File: config.mk
export PLATFORM = asap7
export DESIGN_NAME = motion_phase_sequencer
export DESIGN_NICKNAME = d
export VERILOG_FILES = /design/src/rtl/motion_phase_sequencer_pkg.sv /design/src/rtl/motion_phase_sequencer_tick_prescaler.sv /design/src/rtl/motion_phase_sequencer.sv
export SDC_FILE = /design/constraint.sdc
export NUM_CORES = 2
export LEC_CHECK = 0
export BUFFER_PORTS_ARGS = -buffer_cell BUFx2_ASAP7_75t_R
export CORE_UTILIZATION = 50
export CORNER = BC
export CTS_CLUSTER_SIZE = 16
export DETAILED_ROUTE_END_ITERATION = 16
export GPL_ROUTABILITY_DRIVEN = 0
export PLACE_DENSITY = 0.72
export SYNTH_ARGS = -nofsm -noshare
export SYNTH_HDL_FRONTEND = slang
export SYNTH_SLANG_ARGS = --single-unit
File: constraint.sdc
# times in ps, capacitances in fF
create_clock -name clk -period 415 [get_ports clk]
set_input_delay 83 -clock clk [delete_from_list [all_inputs] [get_ports clk]]
set_output_delay 83 -clock clk [all_outputs]
set_load 5 [all_outputs]
File: src/rtl/motion_phase_sequencer_pkg.sv
// motion_pkg: shared types for the motion phase sequencer and the step
// generators that consume its phase/tick outputs.
//   timing_t    : cumulative tick boundary / elapsed tick count
//   param_t     : one motion parameter (per phase or end-of-move)
//   phase_t     : phase index 0..3
//   seq_state_t : sequencer FSM state, also exported for debug
package motion_pkg;

  localparam int NUM_PHASES = 4;

  typedef logic [63:0] timing_t;
  typedef logic [31:0] param_t;
  typedef logic [1:0]  phase_t;

  typedef enum logic [1:0] {
    IDLE  = 2'd0,
    CHECK = 2'd1,
    RUN   = 2'd2,
    DONE  = 2'd3
  } seq_state_t;

endpackage

File: src/rtl/motion_phase_sequencer_tick_prescaler.sv
// tick_prescaler: free-running divider that produces one wrap strobe every
// DIV enabled clock cycles. Holding en low freezes the count, so a paused
// motion resumes mid-period. clr restarts the period from zero.
// Ports:
//   clk, reset : clock, asynchronous active-low reset
//   en         : count this cycle
//   clr        : force count to zero (wins over en)
//   wrap       : combinational strobe, high on the enabled cycle whose
//                count is DIV-1
module tick_prescaler #(
  parameter int DIV = 50
) (
  input  logic clk,
  input  logic reset,
  input  logic en,
  input  logic clr,
  output logic wrap
);

  localparam logic [15:0] LAST = 16'(DIV - 1);

  logic [15:0] count;

  assign wrap = en && (count == LAST);

  always_ff @(posedge clk or negedge reset) begin
    if (!reset) begin
      count <= '0;
    end else if (clr) begin
      count <= '0;
    end else if (en) begin
      count <= wrap ? '0 : count + 16'd1;
    end
  end

endmodule

File: src/rtl/motion_phase_sequencer.sv
// motion_phase_sequencer: runs one move from the winning axis's timing.
// On start it latches four cumulative phase boundaries and five params,
// checks the boundaries are monotonic, then walks motion ticks (one per
// TICK_DIV clocks), publishing the current phase and its param.
// Optional build macro: MOTION_PHASE_SEQ_PAUSE_EN adds a pause input that
// freezes the prescaler and elapsed count while RUN.
// Ports:
//   clk, reset     : clock, asynchronous active-low reset
//   start          : one-cycle request, accepted only in IDLE
//   stop           : abort any non-IDLE move
//   pause          : (macro only) hold the move in RUN
//   timing[0:3]    : cumulative tick boundaries, timing[3] = move length
//   params[0:4]    : per-phase params 0..3, end-of-move param 4
//   busy           : move in progress
//   tick           : one-cycle strobe per motion tick
//   phase          : current phase index
//   cur_param      : param of the current phase
//   end_param      : latched params[4]
//   elapsed        : ticks completed in this move
//   finish/aborted/error : one-cycle completion pulses
//   debug_state    : FSM state
// Handshake: start is a request with no ready; it is taken when the block is
// in IDLE (busy=0) and silently dropped otherwise. All outputs are registered.
module motion_phase_sequencer
  import motion_pkg::*;
#(
  parameter int TICK_DIV = 50,
  parameter int TW       = 64,
  parameter int PW       = 32
) (
  input  logic          clk,
  input  logic          reset,
  input  logic          start,
  input  logic          stop,
`ifdef MOTION_PHASE_SEQ_PAUSE_EN
  input  logic          pause,
`endif
  input  logic [TW-1:0] timing [0:3],
  input  logic [PW-1:0] params [0:4],
  output logic          busy,
  output logic          tick,
  output phase_t        phase,
  output logic [PW-1:0] cur_param,
  output logic [PW-1:0] end_param,
  output logic [TW-1:0] elapsed,
  output logic          finish,
  output logic          aborted,
  output logic          error,
  output seq_state_t    debug_state
);

  seq_state_t    state, state_nxt;
  logic [TW-1:0] t_q [0:NUM_PHASES-1];
  logic [PW-1:0] p_q [0:NUM_PHASES-1];
  logic [TW-1:0] elapsed_nxt;
  phase_t        elapsed_phase;
  logic          monotonic;
  logic          paused;
  logic          accept;
  logic          run_en;
  logic          wrap;
  logic          finish_nxt, aborted_nxt, error_nxt;

`ifdef MOTION_PHASE_SEQ_PAUSE_EN
  assign paused = pause;
`else
  assign paused = 1'b0;
`endif

  assign accept      = (state == IDLE) && start;
  assign run_en      = (state == RUN) && !stop && !paused;
  assign elapsed_nxt = elapsed + TW'(1);
  assign monotonic   = (t_q[0] <= t_q[1]) && (t_q[1] <= t_q[2]) && (t_q[2] <= t_q[3]);
  assign debug_state = state;

  // Smallest phase whose end boundary lies beyond the ticks already done.
  // Zero-length phases fail the compare and are skipped naturally.
  always_comb begin
    elapsed_phase = phase_t'(NUM_PHASES - 1);
    for (int i = NUM_PHASES - 1; i >= 0; i--) begin
      if (elapsed < t_q[i]) elapsed_phase = phase_t'(i);
    end
  end

  tick_prescaler #(.DIV(TICK_DIV)) u_prescaler (
    .clk   (clk),
    .reset (reset),
    .en    (run_en),
    .clr   (accept),
    .wrap  (wrap)
  );

  always_ff @(posedge clk or negedge reset) begin
    if (!reset) state <= IDLE;
    else        state <= state_nxt;
  end

  always_comb begin
    state_nxt   = state;
    finish_nxt  = 1'b0;
    aborted_nxt = 1'b0;
    error_nxt   = 1'b0;
    if (state != IDLE && stop) begin
      state_nxt   = IDLE;
      aborted_nxt = 1'b1;
    end else begin
      case (state)
        IDLE:  if (start) state_nxt = CHECK;
        CHECK: begin
          if (!monotonic) begin
            state_nxt = IDLE;
            error_nxt = 1'b1;
          end else if (t_q[3] == '0) begin
            state_nxt = DONE;
          end else begin
            state_nxt = RUN;
          end
        end
        RUN:   if (wrap && (elapsed_nxt == t_q[3])) state_nxt = DONE;
        DONE: begin
          state_nxt  = IDLE;
          finish_nxt = 1'b1;
        end
        default: state_nxt = IDLE;
      endcase
    end
  end

  always_ff @(posedge clk or negedge reset) begin
    if (!reset) begin
      busy      <= 1'b0;
      tick      <= 1'b0;
      phase     <= '0;
      cur_param <= '0;
      end_param <= '0;
      elapsed   <= '0;
      finish    <= 1'b0;
      aborted   <= 1'b0;
      error     <= 1'b0;
      for (int i = 0; i < NUM_PHASES; i++) begin
        t_q[i] <= '0;
        p_q[i] <= '0;
      end
    end else begin
      busy    <= (state_nxt != IDLE);
      tick    <= wrap;
      finish  <= finish_nxt;
      aborted <= aborted_nxt;
      error   <= error_nxt;
      if (accept) begin
        for (int i = 0; i < NUM_PHASES; i++) begin
          t_q[i] <= timing[i];
          p_q[i] <= params[i];
        end
        end_param <= params[4];
        elapsed   <= '0;
      end
      if (wrap) elapsed <= elapsed_nxt;
      // Phase trails elapsed by one cycle; it is also refreshed on the
      // final tick so the last tick reports the phase it belongs to.
      if ((state == CHECK && state_nxt == RUN) ||
          (state == RUN && state_nxt != IDLE)) begin
        phase     <= elapsed_phase;
        cur_param <= p_q[elapsed_phase];
      end
    end
  end

endmodule
**Word level (Yosys, flattened, before mapping)**

Cells that the tools add are included.

- Register bits after elaboration: 537
- Latch bits: 0
- Memory bits (writable): 0
- Memory bits (read-only): 0
- Input port bits: 420
- Output and inout bits: 137
- Memories kept: 0

- Add/sub/neg operators: 2
- Multiply operators: 0
- Divide/modulo/power cells: 0
- Order comparisons: 7
- Equality and inequality tests: 6
- Shift-type cells: 0
- Mux-type cells: 23
- Bitwise operators: 1
- Reductions and logical operators: 17

Operators by type and width:

| cell | count |
|---|---|
| <= comparator 64 bit | 3 |
| < comparator 64 bit | 3 |
| two-way mux 64 bit | 2 |
| adder 64 x 1 -> 64 bit (second input constant) | 1 |
| binary-select mux 32 bit (select 2 bit) | 1 |
| == test 64 bit | 1 |
| zero test 64 bit | 1 |
| two-way mux 32 bit | 2 |
| two-way mux 16 bit | 3 |
| adder 16 x 1 -> 16 bit (second input constant) | 1 |
| == test 16 x 6 -> 1 bit (second input constant) | 1 |
| two-way mux 2 bit | 6 |
| logical AND 1 bit | 9 |
| two-way mux 1 bit | 8 |
| case mux 2 bit (4 select lines) | 1 |
| nonzero test 2 bit | 4 |
| == test 2 bit (second input constant) | 3 |
| >= comparator 3 bit (second input constant) | 1 |
| NOT 2 -> 3 bit | 1 |
| == test 2 x 1 -> 1 bit (second input constant) | 1 |
| zero test 2 bit | 1 |
| zero test 1 bit | 1 |
| logical OR 1 bit | 1 |

**Longest topological paths before layout**

- Depth after elaboration: 10
- Mapped depth: 14
- Mapped depth without buffers: 11

**Modules after synthesis**

A second synthesis with hierarchy kept.

- Cell total of the unflattened synthesis: 3,756
- Area, all modules: 530.522 sq um

Modules (own cells, without submodules):

| module | instances | cells each | area an instance (sq um) |
|---|---|---|---|
| motion_phase_sequencer | 1 | 3,676 | 517.925 |
| tick_prescaler | 1 | 80 | 12.597 |

**Least setup slack after synthesis**

OpenSTA, ideal clock, no wires.

- Path type: reg-to-reg
- Start point: register elapsed[43]
- End point: register busy
- Setup time: 14.6 ps
- Arrival: 353.6 ps
- Data required time: 400.4 ps
- Setup slack: 46.8 ps
- Stages on the path, launching flop included: 14
- Path buffers: 2
- Path through: DFFASRHQNx1 BUFx6f OR4x2 OR4x1 OR4x2 OR3x1 BUFx3 OA21x2 OA21x2 OR5x1 OR5x1 OA31x2 AOI21x1 OR2x2

- Cells in the longest elaborated chain, start to end: 7

Ends and longest elaborated chain:

| item | line | RTL |
|---|---|---|
| start, declared | motion_phase_sequencer.sv:45 | `output logic [TW-1:0] elapsed,` |
| start signal, assigned | motion_phase_sequencer.sv:158 | `if (wrap) elapsed <= elapsed_nxt;` |
| adder 64 x 1 -> 64 bit | motion_phase_sequencer.sv:72 | `assign elapsed_nxt = elapsed + TW'(1);` |
| == test 64 bit | motion_phase_sequencer.sv:119 | `RUN: if (wrap && (elapsed_nxt == t_q[3])) state_nxt = DONE;` |
| logical AND 1 bit | motion_phase_sequencer.sv:119 |  |
| two-way mux 2 bit | motion_phase_sequencer.sv:119 |  |
| case mux 2 bit (4 select lines) | motion_phase_sequencer.sv:107 | `case (state)` |
| two-way mux 2 bit | motion_phase_sequencer.sv:103 | `if (state != IDLE && stop) begin` |
| named net state_nxt[0] | motion_phase_sequencer.sv:52 | `seq_state_t state, state_nxt;` |
| nonzero test 2 bit | motion_phase_sequencer.sv:145 | `busy <= (state_nxt != IDLE);` |
| end signal, assigned | motion_phase_sequencer.sv:145 |  |
| end, declared | motion_phase_sequencer.sv:40 | `output logic busy,` |

The timed path passes the listed nets, and every way through them passes these cells.
A chain may end at the register's enable or synchronous reset.

**Worst setup path after layout**

- Start point: register t_q[159] (netlist bit)
- End point: register cur_param[7]

- Cells in the longest elaborated chain, start to end: 9
- Elaborated cells on any way between the ends: 19

Ends and longest elaborated chain:

| item | line | RTL |
|---|---|---|
| start, declared | motion_phase_sequencer.sv:53 | `logic [TW-1:0] t_q [0:NUM_PHASES-1];` |
| start signal, assigned by index | motion_phase_sequencer.sv:152 | `t_q[i] <= timing[i];` |
| <= comparator 64 bit | motion_phase_sequencer.sv:73 | `assign monotonic = (t_q[0] <= t_q[1]) && (t_q[1] <= t_q[2]) && (t_q[2] <= t_q[3]);` |
| logical AND 1 bit (2 in a row) | motion_phase_sequencer.sv:73 |  |
| two-way mux 2 bit | motion_phase_sequencer.sv:110 | `if (!monotonic) begin` |
| case mux 2 bit (4 select lines) | motion_phase_sequencer.sv:107 |  |
| two-way mux 2 bit | motion_phase_sequencer.sv:103 |  |
| == test 2 bit / nonzero test 2 bit (equally long branches) | motion_phase_sequencer.sv:161, motion_phase_sequencer.sv:162 |  |
| logical AND 1 bit (on tied branches) | motion_phase_sequencer.sv:161, motion_phase_sequencer.sv:162 |  |
| logical OR 1 bit | motion_phase_sequencer.sv:161 | `if ((state == CHECK && state_nxt == RUN) \|\|` |
| end signal, assigned | motion_phase_sequencer.sv:164 | `cur_param <= p_q[elapsed_phase];` |
| end, declared | motion_phase_sequencer.sv:43 | `output logic [PW-1:0] cur_param,` |

Several ways; a longest one is shown, not always the timed one. The select of a mux whose other input is x is not followed.

==> load_flow_metrics.sql <==
INSERT INTO impl_metrics (metric_group, metric, value, unit) VALUES
('clock_tree', 'postCtsSetupRepairBufs', '0', ''),
('setup_path', 'worst_setup_path_end_kind', 'flip-flop', ''),
('power_and_ir_drop', 'pwr-share-clk', '0.128', ''),
('setup_path', 'critical_path_class', 'reg -> reg', ''),
('die', 'die_width', '34.4', 'microns'),
('timing', 'worst_pin_slew', '222', 'ps'),
('setup_path', 'critPathTopFamily', 'compound AO/OA/AOI/OAI gates', ''),
('power_and_ir_drop', 'power.share.switching', '0.394', ''),
('power_and_ir_drop', 'share_seq_of_total_power', '0.334', ''),
('place', 'dpl.hpwl', '11.7', 'mm'),
('synth', 'synth_sequential_area_ratio', '0.387', ''),
('clock_tree', 'hold_buffers', '0', ''),
('clock_tree', 'worst_skew_pair.late_latency', '78', 'ps'),
('finish', 'layout.area.seq', '204', 'sq um'),
('clock_tree', 'clock_tree_from_tritoncts', 'built', ''),
('route', 'via_count', '41500', ''),
('timing', 'slew_headroom', '0.307', ''),
('setup_path', 'r2r_setup_slack', '14', 'ps'),
('route', 'dr_wl_m3', '7.06', 'mm'),
('run_status', 'run_status', 'completed', ''),
('finish', 'final_nets', '5237', ''),
('global_route', 'grt_use_total', '0.147', ''),
('timing', 'setup-tns-final', '0', 'ps'),
('setup_path', 'reg2regPathDepth', '12', ''),
('power_and_ir_drop', 'powerDensity', '20600', 'nW/um^2'),
('timing', 'report.final.setup_viol', '0', ''),
('clock_tree', 'clkTransAtPathRegs', '11', 'ps'),
('route', 'm4_length', '2.13', 'mm'),
('synth', 'yosys_warnings', '1', ''),
('setup_path', 'start_kind', 'flip-flop', ''),
('route', 'first_iter_violations', '1211', ''),
('clock_tree', 'htreeDepth', '2', ''),
('timing', 'final.period_utilization', '0.967', ''),
('timing', 'finalWorstPathRequiredPeriod', '401', 'ps'),
('route', 'drt_wl_total', '15.0', 'mm'),
('setup_path', 'crit_cells', '12', ''),
('global_route', 'grt_pass1_wl', '21.8', 'mm'),
('global_route', 'via_count_of_the_first_global_routing_pass', '36000', ''),
('timing', 'worst_clock_skew', '8.82', 'ps'),
('finish', 'mostFrequentLayoutCell', 'AO21x1', ''),
('finish', 'fillerInstances', '5777', ''),
('setup_path', 'crit_start', 't_q[159]', ''),
('finish', 'utilization', '0.581', ''),
('setup_path', 'crit_arrival', '458', 'ps'),
('die', 'die_height', '34.4', 'microns'),
('setup_path', 'timing.critical_path.to', 'cur_param[7]', ''),
('worst_hold_path', 'worstHoldPathType', 'in -> async', ''),
('synth', 'asyncSetResetFlopFracSynth', '1.00', ''),
('finish', 'area_growth', '15.0', '%'),
('setup_path', 'critical_path.max_stage_delay', '62', 'ps'),
('setup_path', 'crit_path_top_delay_cell', 'DFFASRHQNx1', ''),
('timing', 'fmax', '2490', 'MHz'),
('timing', 'maxSlewViolCount', '0', ''),
('synth', 'syn-mean-instance-area', '0.138', 'sq um'),
('route', 'route.detailed.drc', '0', ''),
('setup_path', 'r2r-end', 'cur_param[7]', ''),
('clock_tree', 'ctsRootBufferMaster', 'BUFx8', ''),
('synth', 'postSynth.topFlopCell', 'DFFASRHQNx1', ''),
('power_and_ir_drop', 'combinational_fraction_of_design_power', '0.538', ''),
('synth', 'postSynthCellCount', '3820', ''),
('finish', 'area_of_the_multi_input_gates', '283', 'sq um'),
('setup_path', 'critical_path_data_required_time', '472', 'ps'),
('route', 'drt-vias-per-instance', '8.10', ''),
('setup_path', 'cp_cell_instances', 'XNOR2x2 > OA211x2 > AND5x1 > AND4x1 > OA211x2 > AOI211x1 > AO21x1 > AND3x1 > AO32x1 > NAND2x1 > BUFx6f > OA21x2', ''),
('place', 'port_buffers', '556', ''),
('finish', 'most_frequent_cells_in_the_layout', 'AO21x1 (564), BUFx2 (555), DFFASRHQNx1 (537), TIEHIx1 (537), INVx1 (433)', ''),
('die', 'design.die.area', '1190', 'sq um'),
('die', 'ioPinCount', '557', ''),
('timing', 'post_route_worst_hold_slack', '13.5', 'ps'),
('setup_path', 'timing.critical_path.fanout_max', '34', ''),
('die', 'floorplan.initialDensity', '0.505', '');
-- state kept, by name, indices dropped and copies added, names as in the netlist, 2 cells and up --
name               count
end_param             32
debug_state            2
u_prescaler.count     16
p_q                  128
phase                  2
elapsed               64
cur_param             32
t_q                  256
-- metrics by stage --
stage | area [sq um] | total power, mW | setup slack, ps | std cells
floorplan | 549 | 9.84 | 46.8 | 4356
global placement | 592 | 10.8 | 32.8 | 5074
detailed placement | 592 | 10.8 | 31.1 | 5074
CTS | 605 | 12.4 | 22.8 | 5119
global route | 605 | 12.8 | 8.61 | 5119
finish | 605 | 12.5 | 13.8 | 5119
-- power groups by stage --
stage               combinational, mW  clock [mW]  sequential, mW
finish                           6.71        1.60            4.17
CTS                              6.67        1.61            4.15
global route                     6.94        1.67            4.22
global placement                 6.60           0            4.18
floorplan                        6.09           0            3.75
detailed placement               6.65           0            4.18
-- synthesized netlist by cell type, types with 10 or more instances --
cell type,n,area (sq um)
NOR2x1,155,13.6
AO21x1,564,49.3
AO211x2,10,2.33
MAJx2,85,11.2
AO22x1,100,13.1
DFFASRHQNx1,537,204
AOI22x1,71,10.4
OR4x1,57,5.82
OA222x2,39,6.82
AND2x2,418,36.6
AO221x1,37,5.39
AOI211x1,11,1.92
BUFx3,13,1.14
OAI21x1,53,6.18
XNOR2x2,238,38.2
BUFx2,256,18.7
AND3x1,47,4.11
NAND2x1,113,9.89
AND5x1,24,2.80
OA21x2,104,10.6
OA211x2,77,8.98
OR2x2,25,2.19
AND4x1,67,6.84
AOI21x1,54,6.30
OR5x1,26,3.03
XOR2x2,76,12.2
INVx1,433,18.9
NOR3x1,10,1.60
OR3x1,66,5.77
-- kinds of logic (layout without fill, tap and decap cells) --
family,after synthesis,count (layout),share of synthesized area
compound gates,1157,1157,0.243
simple gates,1021,1021,0.179
buf+inv,705,1170,0.0744
flops,537,537,0.387
xor+xnor,314,314,0.0958
fa+ha+maj,85,85,0.0212
other cells,1,537,0.0000832
-- cell type report --
cell class	instances	area share
Multi-Input combinational cell	2577	0.468
Sequential cell	537	0.337
Timing Repair Buffer	692	0.0887
Tie cell	537	0.0388
Inverter	433	0.0313
Clock buffer	43	0.0210
Tap cell	298	0.0144
Clock inverter	2	0.000868
-- routing by layer --
layer / track usage / part of all wire / up-vias
M5: 0.0431 / 0.051 / 2
M4: 0.0488 / 0.14 / 559
M3: 0.290 / 0.47 / 3516
M7: 0 / 0 / -
M6: 0 / 0.00020 / 0
M2: 0.344 / 0.34 / 22900
M1: - / - / 14500
-- how the worst min path moves through the flow --
| stage | start | end | slack, ps | depth (start not counted) |
|---|---|---|---|---|
| floorplan | u_prescaler.count[13] | u_prescaler.count[13] | 42 | 1 |
| global placement | u_prescaler.count[13] | u_prescaler.count[13] | 45 | 1 |
| detailed placement | u_prescaler.count[13] | u_prescaler.count[13] | 46 | 1 |
| CTS | reset | t_q[152] | 10 | 1 |
| global route | reset | t_q[152] | 10 | 1 |
| finish | reset | t_q[152] | 14 | 1 |
No activity file was read; power rests on OpenSTA's default activity.
